`src/rtl/chain_timer_ctrl_if.sv`:
```
// Request/status bundle between the chain timer controller and the user module / counter datapath.
// start/pause/clear are levels sampled every clock (no handshake); all outputs are registered one-cycle pulses except busy/done.
interface chain_timer_ctrl_if #(
    parameter int STAGES = 4
);
    logic              start;
    logic              pause;
    logic              clear;
    logic [STAGES-1:0] carry;
    logic [STAGES-1:0] stage_en;
    logic              stage_clr;
    logic              tick;
    logic              busy;
    logic              done;

    modport master (
        input  start, pause, clear, carry,
        output stage_en, stage_clr, tick, busy, done
    );

    modport slave (
        output start, pause, clear, carry,
        input  stage_en, stage_clr, tick, busy, done
    );
endinterface

```
`src/rtl/chain_timer_ctrl.sv`:
```
// Run/pause/clear sequencer and prescaler for a cascaded counter chain.
// Define CHAIN_TIMER_AUTORELOAD_EN to free-run the chain at terminal count instead of stopping in DONE.
module chain_timer_ctrl #(
    parameter int DIV    = 1000,
    parameter int STAGES = 4
) (
    input  logic                clk,
    input  logic                rst,
    chain_timer_ctrl_if.master  bus,
    output logic [1:0]          state_dbg
);
    localparam int            PW   = $clog2(DIV);
    localparam logic [PW-1:0] PMAX = PW'(DIV - 1);

    typedef enum logic [1:0] {
        IDLE   = 2'd0,
        RUN    = 2'd1,
        PAUSED = 2'd2,
        DONE   = 2'd3
    } state_t;

    state_t            state;
    logic [PW-1:0]     pcnt;
    logic [STAGES-1:0] en_mask;
    logic              ripple;

    assign state_dbg = state;

    // Stage i counts when every lower stage sits at terminal count.
    always_comb begin
        en_mask = '0;
        ripple  = 1'b1;
        for (int i = 0; i < STAGES; i++) begin
            en_mask[i] = ripple;
            ripple     = ripple & bus.carry[i];
        end
    end

    always_ff @(posedge clk) begin
        if (rst) begin
            state         <= IDLE;
            pcnt          <= '0;
            bus.stage_en  <= '0;
            bus.stage_clr <= 1'b0;
            bus.tick      <= 1'b0;
            bus.busy      <= 1'b0;
            bus.done      <= 1'b0;
        end else begin
            bus.stage_en  <= '0;
            bus.stage_clr <= 1'b0;
            bus.tick      <= 1'b0;
`ifdef CHAIN_TIMER_AUTORELOAD_EN
            bus.done      <= 1'b0;
`endif
            if (bus.clear) begin
                state         <= IDLE;
                pcnt          <= '0;
                bus.stage_clr <= 1'b1;
                bus.busy      <= 1'b0;
                bus.done      <= 1'b0;
            end else if (bus.start && state != RUN) begin
                // Resume from PAUSED keeps the partial prescaler period.
                if (state == DONE) begin
                    pcnt          <= '0;
                    bus.stage_clr <= 1'b1;
                    bus.done      <= 1'b0;
                end
                state    <= RUN;
                bus.busy <= 1'b1;
            end else if (bus.pause && state == RUN) begin
                state    <= PAUSED;
                bus.busy <= 1'b0;
            end else if (state == RUN) begin
                if (pcnt == PMAX) begin
                    pcnt         <= '0;
                    bus.tick     <= 1'b1;
                    bus.stage_en <= en_mask;
                    if (&bus.carry) begin
`ifdef CHAIN_TIMER_AUTORELOAD_EN
                        bus.done <= 1'b1;
`else
                        state    <= DONE;
                        bus.busy <= 1'b0;
                        bus.done <= 1'b1;
`endif
                    end
                end else begin
                    pcnt <= pcnt + PW'(1);
                end
            end
        end
    end
endmodule
```
`src/flat_wrapper.sv`:
```
// flat-port wrapper written by rule: the top's interface ports become plain ports
module chain_timer_ctrl_flat 
#(
    parameter int DIV    = 1000,
    parameter int STAGES = 4
)
  (clk, rst, state_dbg, bus_start, bus_pause, bus_clear, bus_carry, bus_stage_en, bus_stage_clr, bus_tick, bus_busy, bus_done);
  chain_timer_ctrl_if #(.STAGES(STAGES)) bus_i ();
  input  logic clk;
  input  logic rst;
  output logic [1:0] state_dbg;
  input wire logic [$bits(bus_i.start)-1:0] bus_start;
  input wire logic [$bits(bus_i.pause)-1:0] bus_pause;
  input wire logic [$bits(bus_i.clear)-1:0] bus_clear;
  input wire logic [$bits(bus_i.carry)-1:0] bus_carry;
  output wire logic [$bits(bus_i.stage_en)-1:0] bus_stage_en;
  output wire logic [$bits(bus_i.stage_clr)-1:0] bus_stage_clr;
  output wire logic [$bits(bus_i.tick)-1:0] bus_tick;
  output wire logic [$bits(bus_i.busy)-1:0] bus_busy;
  output wire logic [$bits(bus_i.done)-1:0] bus_done;
  assign bus_i.start = bus_start;
  assign bus_i.pause = bus_pause;
  assign bus_i.clear = bus_clear;
  assign bus_i.carry = bus_carry;
  assign bus_stage_en = bus_i.stage_en;
  assign bus_stage_clr = bus_i.stage_clr;
  assign bus_tick = bus_i.tick;
  assign bus_busy = bus_i.busy;
  assign bus_done = bus_i.done;
  chain_timer_ctrl #(.DIV(DIV), .STAGES(STAGES)) u_core (.clk(clk), .rst(rst), .bus(bus_i), .state_dbg(state_dbg));
endmodule
```
`config.mk`:
```
export PLATFORM = asap7
export DESIGN_NAME = chain_timer_ctrl_flat
export DESIGN_NICKNAME = d
export VERILOG_FILES = /design/src/rtl/chain_timer_ctrl_if.sv /design/src/rtl/chain_timer_ctrl.sv /design/src/flat_wrapper.sv
export SDC_FILE = /design/constraint.sdc
export NUM_CORES = 1
export LEC_CHECK = 0
export BUFFER_PORTS_ARGS = -buffer_cell BUFx2_ASAP7_75t_R
export CAP_MARGIN = 0
export CORE_ASPECT_RATIO = 1.4
export CORE_MARGIN = 3
export CORE_UTILIZATION = 25
export CORNER = TC
export DETAILED_ROUTE_END_ITERATION = 16
export GPL_ROUTABILITY_DRIVEN = 0
export GPL_TIMING_DRIVEN = 0
export PLACE_DENSITY_LB_ADDON = 0.3
export SLEW_MARGIN = 5
export SYNTH_ARGS = -nofsm -noshare
export SYNTH_HDL_FRONTEND = slang
export SYNTH_SLANG_ARGS = --single-unit
```
`constraint.sdc`:
```
# times in ps, capacitances in fF
create_clock -name clk -period 272 [get_ports clk]
set_input_delay 54.4 -clock clk [delete_from_list [all_inputs] [get_ports clk]]
set_output_delay 54.4 -clock clk [all_outputs]
set_load 5 [all_outputs]
```
# Word level (Yosys, flattened, before mapping)
# Cells that the tools add are included.
# totals
output_inout_bits	10
ff_bits	20
input_bits	9
# classes
n_reduce_logical	20
eq_ne	6
mux	26
n_bitwise	4
n_addsub	1
# op_table
operator	count
2-to-1 mux 10 bit	5
2-to-1 mux 1 bit	17
nonzero test 2 bit	6
adder 10 x 1 -> 10 bit (second input constant)	1
== test 10 bit (second input constant)	1
AND reduction 3 bit	3
nonzero test 3 bit	3
2-to-1 mux 2 bit	4
OR reduction 6 bit	1
AND reduction 5 bit	1
OR reduction 5 bit	1
inequality test 2 x 1 -> 1 bit (second input constant)	2
AND reduction 4 bit	1
OR reduction 3 bit	1
bitwise AND 1 bit	2
== test 2 x 1 -> 1 bit (second input constant)	1
== test 2 bit (second input constant)	1
logical AND 1 bit	2
inequality test 2 bit (second input constant)	1
inverter 1 bit	2
OR reduction 2 bit	1

# Logic depth before layout (Yosys ltp)
# Gate-level depths: netlist (run 1).
# logic_depth
ltp_word	6
depth_mapped	5

# Worst setup path after synthesis (run 1)
# No wires, ideal clock.
# synth_path
path_type	reg2reg
start	register u_core.pcnt[5]
end	register u_core.bus.stage_en[3] (netlist name)
n_path_buf	0
arrival_ps	234.6
setup_slack_ps	17.3
stages_incl_launch_ff	5
period_less_slack_ps	254.7
path_cell_list	DFFHQNx1 OR4x2 OR5x2 NOR3x2 AND3x2
# synth_between
elab_chain_len	3
# synth_lines
item	line	rtl
start: declaration	chain_timer_ctrl.sv:23	logic [PW-1:0] pcnt;
start signal: assignment	chain_timer_ctrl.sv:88	pcnt <= pcnt + PW'(1);
== test 10 bit	chain_timer_ctrl.sv:74	if (pcnt == PMAX) begin
inverter 1 bit (no line)	n/a	
OR reduction 6 bit (no line)	n/a	
# Every way passes these cells.
# A chain may end at the register's enable or synchronous reset.

# Final worst setup path (run 1)
# layout_path
start	register u_core.pcnt[5]
end	register u_core.bus.stage_en[3] (netlist name)
# layout_between
elab_chain_len	3
# layout_lines
item	line
== test 10 bit	chain_timer_ctrl.sv:74
inverter 1 bit (no line)	n/a
OR reduction 6 bit (no line)	n/a
# Every way passes these cells.

==> run_results.csv, run 1 <==
group,metric,value,unit
placed_design,hpwlAfterDp,220,um
setup_path,worst_ep_arrival_time,298,ps
cts,clock_transition_at_the_register_clock_pins_on_the_worst_setup_and_hold_paths_after_cts,32,ps
synth,ys_types,27,
cts,cts_inserted_buffers,3,
drt,via_count,910,
synth,post_synth.cell_area_avg,0.130,um2
power,power_density_normalized_to_cell_area,8040,mW/mm2
synth,synth_top_area_share,41.7,%
status,status,"complete, no violations",
min_path,worstHoldPathCells,2,
timing,setup_slack,8.91,ps
setup_path,timing.setup.critical_path_class,"register to register",
synth,synthesis.instances,102,
synth,synth.net_count,111,
setup_path,ff2ff_path_depth,4,
setup_path,timing.critical_path.depth,4,
timing,report.final.hold_viol_count,0,
drt,detail_route.vias_per_cell,4.87,
cells_and_area,stdcell_count,187,
setup_path,timing.critical_path.required,307,ps
power,vdd.ir_drop.worst,1.49,mV
cts,cts_tree,"built",
synth,synth.most_common_cell,"DFFHQNx1",
setup_path,r2r-end,"u_core.bus.stage_en[3]$_SDFF_PP0_",
setup_path,crit_family,"simple AND/OR/NAND/NOR gates",
floorplan,horiz_die_dim,12.2,um
setup_path,worstReg2RegStart,"u_core.pcnt[5]$_SDFFE_PP0P_",
floorplan,start_util,26.0,%
timing,finalSetupViolations,0,
setup_path,worst_setup_path_startpoint,"u_core.pcnt[5]$_SDFFE_PP0P_",
timing,max_slew_violations,0,
timing,timing.fmax,3800,MHz
power,p_leak,13.7,nW
synth,synthTopCellsByCount,"19 x DFFHQNx1, 16 x INVx1, 11 x OR3x1",
cells_and_area,finish.utilization,32.9,%
setup_path,crit_chain,"OR4x2 -> OR5x2 -> NOR3x2 -> AND3x2",
timing,finalCriticalPeriod,263,ps
cts,clock_sinks,19,
drt,firstDrtPassIters,2,
synth,yosys_warnings,1,
cts,worstSkewPairLatency,46,ps
cells_and_area,nets,135,
floorplan,std_cell_rows,31,
drt,antenna_violating_nets_post_route,0,
floorplan,floorplan.die.height,14.6,um
cts,root_buffer,"BUFx2",
timing,period_share,96.7,%
setup_path,critical_path.endpoint,"u_core.bus.stage_en[3]$_SDFF_PP0_",
placed_design,dp.cells,182,
floorplan,placeableCoreArea,51.1,um2
min_path,hold_path.class,"input pin to register",
drt,post_drt_wl_per_cell,1.41,um
timing,setup_tns_final,0,ps
setup_path,critical_path.slowest_cell,"OR5x2",
synth,yosysSeqAreaShare,41.7,%
placed_design,number_of_buffers_inserted_by_port_buffering,18,
cells_and_area,final-seq-area,5.54,um2
cts,clk_path_buf_depth,2,
floorplan,die_area,178,um2
setup_path,critPathMaxStageDelay,72,ps
setup_path,end_kind,"register",
timing,skew,3.28,ps
synth,ys_seq_elements,19,
drt,remaining_routing_drc_violations,0,
timing,max_slew_margin,82.2,%
global_routing,first_global_vias,973,
global_routing,globalRouteOverflowTotal,0,
drt,wirelength,264,um
synth,synth_area_leaders,"DFFHQNx1 42%, OR3x1 7.2%, INVx1 5.3%, OA21x2 3.8%, NOR3x1 3.6%",
global_routing,globalRouteTotalUtil,1.94,%
drt,initialDrtViolationCount,38,
setup_path,critPathMaxFanout,6,
flow_run,maxCapViolations,0,
global_routing,grt_max_degree,11,
global_routing,wire_length_of_the_first_global_routing_pass,438,um
synth,post_synth_instance_area,13.3,um2
cells_and_area,insertedDiodeCount,0,
floorplan,ioPinCount,19,
timing,hold-worst-slack,14.7,ps
synth,synth_top_flop_cell,"DFFHQNx1",
cells_and_area,post_route_cells_drive_above_1_share,37.6,%
setup_path,start_kind,"register",
cells_and_area,layout-area-overhead-vs-synth,26.3,%
cts,clock_tree.htree_level_count,1,
synth,synth_async_sr_flop_share,0,%
setup_path,cp.buffers_inverters,0,
synth,netlist.top_cell.by_area,"DFFHQNx1",
placed_design,placement.setup.worst_slack,5.05,ps
timing,worst-slew-pin-transition,57.1,ps
cells_and_area,multiInputGateArea,6.91,um2
cells_and_area,num-fill-cells,258,
timing,rsz0062_at_grt,"no",
setup_path,register_to_register_path_setup_slack,9,ps
## flip-flops by register name, summed over array words and instances, names as in the netlist
| signal | cells |
|---|---|
| u_core.bus.stage_clr | 1 |
| u_core.bus.stage_en | 4 |
| u_core.state_dbg | 2 |
| u_core.bus.busy | 1 |
| u_core.pcnt | 10 |
| u_core.bus.done | 1 |
## cells in the final DEF, fill, tap and decap left out
cell      instances
OA21x2            5
INVx1            16
AO221x1           1
AND2x2            5
OR2x4             1
AOI21x1           1
AO21x1            4
BUFx3             1
OR2x2             2
AND4x1            1
AND3x2            1
OAI21x1           4
NOR3x1            3
OR5x1             1
NOR3x2            1
AO32x1            1
XOR2x2            2
OR4x1             1
BUFx2            24
AND3x1            5
OR4x2             1
OR3x1            11
NAND2x1           5
DFFHQNx1         19
NOR2x1            4
AOI211x1          1
OR5x2             1
OA211x2           3
## worst register-to-register path: cells and delay by family (launching register included)
kind	cells	stage delay (ps)
DFF	1	71
and+or+nand+nor	4	182
## what timing repair did
| action | 4_1_cts | 5_1_grt |
|---|---|---|
| setup buffers | 0 | 1 |
| hold buffers | 0 | 0 |
| setup endpoints to repair | 0 | 1 |
| gates resized for setup | 0 | 0 |
## metal layers
metal	vias up	routed length, um	GRT usage [%]	part of all wire (%)
M1	393	-	-	-
M2	473	88	3.18	33
M7	-	0	0	0
M4	14	30	1.37	11
M6	0	0	0	0
M5	0	28	1.70	11
M3	30	116	3.43	44
## per-stage QoR
step	total power, W	instance area [um2]
6_report	0.000135	16.8
4_1_cts	0.000136	16.7
5_1_grt	0.000139	16.8
3_3_place_gp	0.0000990	16.4
3_5_place_dp	0.0000991	16.4
2_1_floorplan	0.0000944	13.3
## report_power, final
part | switching, W | internal [W]
combinational | 0.00000680 | 0.00000487
sequential | 0.000000710 | 0.0000828
clock | 0.0000248 | 0.0000150
total | 0.0000324 | 0.000103
## cell families (layout without fill, tap and decap cells)
| family | count (synthesis) | count (layout) | synth area share, % |
|---|---|---|---|
| flip-flops | 19 | 19 | 41.7 |
| XOR/XNOR | 2 | 2 | 2.41 |
| AND/OR/NAND/NOR | 43 | 43 | 32.8 |
| AO/OA/AOI/OAI | 20 | 20 | 16.8 |
| buffers and inverters | 18 | 41 | 6.36 |
## worst min path at each step
stage                                                 end  slack [ps]                    startpoint
final                     u_core.bus.stage_clr$_SDFF_PP0_          15                           rst
after floorplan           u_core.bus.stage_clr$_SDFF_PP0_          49                           rst
after global placement       u_core.bus.busy$_SDFFE_PP0P_          68  u_core.bus.busy$_SDFFE_PP0P_
after detailed placement     u_core.bus.busy$_SDFFE_PP0P_          68  u_core.bus.busy$_SDFFE_PP0P_
after global routing      u_core.bus.stage_clr$_SDFF_PP0_          14                           rst
after CTS                 u_core.bus.stage_clr$_SDFF_PP0_          14                           rst
## layout make-up
type / count / share of cell area (%)
flip-flops and latches: 19 / 33.0
clock buffers: 4 / 1.74
multi-input cells: 65 / 41.1
plain buffers: 2 / 0.868
repair buffers: 19 / 8.33
inverters: 16 / 4.17
well taps: 62 / 10.8
(Power assumes the default switching activity.)
==> run 2, diff against run 1 <==
CELL_PAD_IN_SITES_DETAIL_PLACEMENT = 0   (was unset)
CELL_PAD_IN_SITES_GLOBAL_PLACEMENT = 1   (was unset)
==> run 2 against run 1 <==
Net effect: design area down 0.52%; register-to-register slack worse by 3 ps; maximum frequency down 1.2%; global-route usage down 0.069 points; core utilization down 0.17 points; largest cell class unchanged; clock power about the same; clock skew up 0.055 ps; critical path depth unchanged; first-iteration DRC count down 76%.
==> run_results.csv, run 2 (same netlist as run 1, synthesis figures left out) <==
group,metric,value,unit
global_routing,globalRouteOverflowTotal,0,
power,vdd.ir_drop.worst,1.44,mV
setup_path,timing.critical_path.required,307,ps
setup_path,cp.buffers_inverters,0,
cells_and_area,postLayoutCellArea,16.7,um2
setup_path,end_kind,"register",
floorplan,placeableCoreArea,51.1,um2
floorplan,start_util,26.0,%
placed_design,placement.setup.worst_slack,5.49,ps
global_routing,wire_length_of_the_first_global_routing_pass,419,um
placed_design,hpwlAfterDp,222,um
placed_design,number_of_buffers_inserted_by_port_buffering,18,
cells_and_area,num-fill-cells,255,
setup_path,timing.setup.critical_path_class,"register to register",
cells_and_area,most-common-layout-cells,"24 x BUFx2, 19 x DFFHQNx1, 16 x INVx1, 11 x OR3x1",
drt,wirelength,267,um
status,status,"complete, no violations",
floorplan,horiz_die_dim,12.2,um
drt,initialDrtViolationCount,9,
global_routing,first_global_vias,894,
drt,via_count,922,
drt,post_drt_wl_per_cell,1.44,um
setup_path,worst_ep_arrival_time,301,ps
drt,firstDrtPassIters,2,
setup_path,crit_family,"simple AND/OR/NAND/NOR gates",
placed_design,dp.cells,182,
cts,clock_sinks,19,
floorplan,std_cell_rows,31,
cells_and_area,post_route_cells_drive_above_1_share,37.1,%
drt,remaining_routing_drc_violations,0,
setup_path,critPathMaxFanout,6,
timing,setup_tns_final,0,ps
timing,finalCriticalPeriod,266,ps
floorplan,die_area,178,um2
cells_and_area,largest_register_ff_count,10,
cts,clock_tree.htree_level_count,1,
cts,cts_tree,"built",
power,p_leak,13.5,nW
cts,worstSkewPairLatency,45,ps
cts,clock_transition_at_the_register_clock_pins_on_the_worst_setup_and_hold_paths_after_cts,33,ps
cells_and_area,layout.cells.most_common,"BUFx2",
cts,root_buffer,"BUFx2",
setup_path,start_kind,"register",
timing,report.final.hold_viol_count,0,
cells_and_area,layout-area-overhead-vs-synth,25.7,%
global_routing,globalRouteTotalUtil,1.87,%
setup_path,crit_chain,"OR4x2 -> OR5x2 -> NOR3x2 -> AND3x2",
timing,max_slew_margin,82.3,%
timing,hold-worst-slack,14.7,ps
cells_and_area,insertedDiodeCount,0,
flow_run,maxCapViolations,0,
global_routing,grt_max_degree,11,
timing,max_slew_violations,0,
timing,worst-slew-pin-transition,56.6,ps
timing,setup_slack,5.80,ps
floorplan,ioPinCount,19,
timing,period_share,97.9,%
cells_and_area,multiInputGateArea,6.91,um2
cells_and_area,largest_register,"u_core.pcnt",
timing,skew,3.33,ps
cts,ctsHoldBuffers,0,
timing,finalSetupViolations,0,
cts,cts_inserted_buffers,3,
timing,rsz0062_at_grt,"no",
cells_and_area,stdcell_count,186,
cts,post_cts_resize_count,0,
floorplan,floorplan.die.height,14.6,um
cts,clk_path_buf_depth,2,
drt,antenna_violating_nets_post_route,0,
cells_and_area,nets,134,
setup_path,critPathMaxStageDelay,73,ps
timing,timing.fmax,3760,MHz
drt,detail_route.vias_per_cell,4.96,
placed_design,placement.cell_area,16.4,um2
setup_path,critical_path.slowest_cell,"DFFHQNx1",
cts,cts_setup_buffers,0,
power,power_density_normalized_to_cell_area,8110,mW/mm2
cells_and_area,final-seq-area,5.54,um2
min_path,hold_path.class,"input pin to register",
run 2: cell type report:
cell class / count / area share [%]
Timing Repair Buffer: 18 / 7.85
Clock buffer: 4 / 1.75
Buffer: 2 / 0.873
Sequential cell: 19 / 33.2
Inverter: 16 / 4.19
Tap cell: 62 / 10.8
Multi-Input combinational cell: 65 / 41.4
run 2: routing by layer:
| metal | GRT usage (%) | vias to the layer above | wire, um |
|---|---|---|---|
| M7 | 0 | - | 0 |
| M6 | 0 | 0 | 0 |
| M5 | 0.773 | 0 | 9 |
| M4 | 1.20 | 12 | 25 |
| M3 | 3.39 | 27 | 120 |
| M2 | 3.81 | 492 | 113 |
| M1 | - | 391 | - |
run 2: metrics by stage:
step                total power [W]  utilization (%)
floorplan                 0.0000944                -
global placement          0.0000991             32.1
detailed placement        0.0000991             32.1
CTS                        0.000137             32.7
global route               0.000139             32.7
finish                     0.000135             32.7
run 2: path summary, 6_finish.rpt:
kind / from / to / slack, ps / cells after the start
max: u_core.pcnt[5]$_SDFFE_PP0P_ / u_core.bus.stage_en[3]$_SDFF_PP0_ / 6 / 4
min: rst / u_core.bus.stage_clr$_SDFF_PP0_ / 15 / 2
min reg2reg: u_core.bus.busy$_SDFFE_PP0P_ / u_core.bus.busy$_SDFFE_PP0P_ / 68 / 2
max reg2reg: u_core.pcnt[5]$_SDFFE_PP0P_ / u_core.bus.stage_en[3]$_SDFF_PP0_ / 6 / 4
run 2: report_power, final:
| group | internal (W) | total (W) | switching (W) |
|---|---|---|---|
| sequential | 0.0000828 | 0.0000835 | 0.000000713 |
| clock | 0.0000150 | 0.0000402 | 0.0000251 |
| combinational | 0.00000487 | 0.0000118 | 0.00000690 |
| total | 0.000103 | 0.000135 | 0.0000328 |
run 2: worst register-to-register path, delay by kind of cell, from the launching register on:
kind / cells / stage delay, ps
and+or+nand+nor: 4 / 183
DFF: 1 / 73
==> run 3, diff against run 2 <==
SLEW_MARGIN = unset   (was 5)
clock period = 250 ps   (was 272 ps; I/O delays follow)
==> run 3 against run 2 <==
Net effect: largest cell class unchanged; core utilization up 2.6 points; combinational power grew 19%; highest routed layer unchanged; sequential power up 8.5%; global-route usage rose by 0.095 points; first-iteration DRC count increased by 22%; critical path type is now register to primary output; sequential share of layout area down 2.4 points; non-clock buffer count increased by 13; via count is 5.1% higher; power grew 20%; die area unchanged; clock skew up 3.0 ps; largest power group unchanged; design area is 7.9% higher.
==> run_results.csv, run 3 (same netlist as run 1, synthesis figures left out) <==
group,metric,value,unit
cells_and_area,nets,147,
timing,worst-slew-pin-transition,45.3,ps
drt,route.m3.wl,132,um
cells_and_area,insertedDiodeCount,0,
cells_and_area,layout-area-overhead-vs-synth,35.5,%
timing,timing.fmax,4150,MHz
floorplan,placeableCoreArea,51.1,um2
power,p_leak,16.5,nW
floorplan,horiz_die_dim,12.2,um
cells_and_area,largest_register,"u_core.pcnt",
setup_path,timing.critical_path.required,200,ps
flow_run,maxCapViolations,0,
setup_path,crit_chain,"BUFx3 -> INVx1 -> BUFx2",
power,vdd.ir_drop.worst,1.60,mV
global_routing,gr-max-usage-layer,"M2",
cells_and_area,largest_register_ff_count,10,
global_routing,m2_usage,3.96,%
cells_and_area,post_route_cells_drive_above_1_share,44.5,%
placed_design,placement.setup.worst_slack,-14.8,ps
cells_and_area,stdcell_count,199,
floorplan,std_cell_rows,31,
setup_path,worstReg2RegStart,"u_core.pcnt[0]$_SDFFE_PP0P_",
drt,via_count,969,
timing,skew,6.29,ps
cts,cts_inserted_buffers,3,
status,status,"complete, no violations",
setup_path,ff2ff_path_depth,5,
timing,max_slew_margin,85.9,%
cells_and_area,finish.utilization,35.3,%
cells_and_area,most-common-layout-cells,"22 x BUFx2, 19 x DFFHQNx1, 16 x INVx1, 14 x BUFx3, 10 x OR3x1",
timing,hold-worst-slack,5.98,ps
setup_path,r2r-end,"u_core.pcnt[6]$_SDFFE_PP0P_",
setup_path,end_kind,"primary output",
min_path,hold_path.class,"input pin to register",
power,power_density_normalized_to_cell_area,9050,mW/mm2
drt,remaining_routing_drc_violations,0,
floorplan,die_area,178,um2
cts,clock_transition_at_the_register_clock_pins_on_the_worst_setup_and_hold_paths_after_cts,38,ps
timing,period_share,96.3,%
drt,wirelength,281,um
timing,report.final.hold_viol_count,0,
setup_path,register_to_register_path_setup_slack,9,ps
cts,clock_sinks,19,
floorplan,floorplan.die.height,14.6,um
global_routing,globalRouteTotalUtil,1.96,%
drt,detailroute.wirelength.m4,18,um
setup_path,critical_path.endpoint,"state_dbg[1]",
placed_design,hpwlAfterDp,219,um
timing,finalCriticalPeriod,241,ps
setup_path,critPathMaxFanout,4,
floorplan,start_util,26.0,%
global_routing,m4_capacity_usage_during_global_routing,0.865,%
drt,detail_route.vias_per_cell,4.87,
placed_design,number_of_buffers_inserted_by_port_buffering,18,
placed_design,dp.cells,182,
floorplan,ioPinCount,19,
cts,root_buffer,"BUFx2",
drt,post_drt_wl_per_cell,1.41,um
cts,cts_tree,"built",
global_routing,globalRouteOverflowTotal,0,
drt,route.layer.m2.wl,114,um
setup_path,timing.setup.critical_path_class,"register to primary output",
drt,firstDrtPassIters,2,
timing,setup_slack,9.27,ps
timing,max_slew_violations,0,
global_routing,wire_length_of_the_first_global_routing_pass,442,um
drt,antenna_violating_nets_post_route,0,
cts,worstSkewPairLatency,48,ps
drt,initialDrtViolationCount,11,
cts,ctsHoldBuffers,0,
timing,rsz0062_at_grt,"no",
global_routing,grt.m3_usage,3.71,%
global_routing,first_global_vias,920,
cells_and_area,layout.cells.most_common,"BUFx2",
timing,setup_tns_final,0,ps
setup_path,critPathMaxStageDelay,70,ps
timing,finalSetupViolations,0,
min_path,worstHoldPathCells,2,
setup_path,worst_setup_path_startpoint,"u_core.state_dbg[1]$_SDFFE_PP0P_",
setup_path,start_kind,"register",
cts,clock_tree.htree_level_count,1,
cts,clk_path_buf_depth,2,
global_routing,grt_max_degree,12,
setup_path,critical_path.slowest_cell,"DFFHQNx1",
setup_path,worst_ep_arrival_time,191,ps
==> run 3: cell types whose count changed in the layout (fill, tap and decap cells not counted) <==
cell,change
OR3x1,-1
AO21x1,-1
AO21x2,+1
OR3x2,+1
BUFx10,+1
BUFx3,+14
BUFx2,-2
==> run 3: what timing repair did <==
action | CTS | global route
cloned | 0 | 0
pin swaps | 0 | 3
resized for setup | 0 | 3
setup buffers | 8 | 5
endpoints found under the setup margin | 6 | 5
==> run 3: worst min-delay path by stage <==
| stage | from | to | slack (ps) |
|---|---|---|---|
| floorplan | rst | u_core.bus.stage_clr$_SDFF_PP0_ | 45 |
| global placement | rst | u_core.bus.stage_clr$_SDFF_PP0_ | 65 |
| detailed placement | rst | u_core.bus.stage_clr$_SDFF_PP0_ | 66 |
| CTS | rst | u_core.bus.stage_clr$_SDFF_PP0_ | 6 |
| global route | rst | u_core.bus.stage_clr$_SDFF_PP0_ | 5 |
| finish | rst | u_core.bus.stage_clr$_SDFF_PP0_ | 6 |
==> run 3: where the power goes <==
part | switching [W] | total [W] | internal, W
registers | 0.000000584 | 0.0000906 | 0.0000900
logic | 0.00000788 | 0.0000140 | 0.00000612
clock network | 0.0000293 | 0.0000585 | 0.0000291
==> run 3: layout make-up <==
class,count,area [um2]
repair buffers,31,2.45
flip-flops and latches,19,5.54
inverters,16,0.700
clock buffers,4,0.423
fillers,262,33.1
multi-input cells,65,6.94
plain buffers,2,0.160
well taps,62,1.81
==> run 3: per-layer routing <==
layer | share of wire [%] | vias to the layer above
M7 | 0 | -
M6 | 0 | 0
M5 | 5.3 | 0
M4 | 6.4 | 14
M3 | 47 | 32
M2 | 41 | 506
M1 | - | 417
==> run 3: worst max-delay path, delay by kind of cell, from the launching register on <==
family	cells	cell delay, ps
buf+inv	3	71
flops	1	70
==> run 3: stage by stage <==
stage               area, um2  total power, W
floorplan                13.3        0.000103
detailed placement       16.4        0.000108
global route             18.0        0.000167
finish                   18.0        0.000163
CTS                      17.5        0.000163
global placement         16.4        0.000108
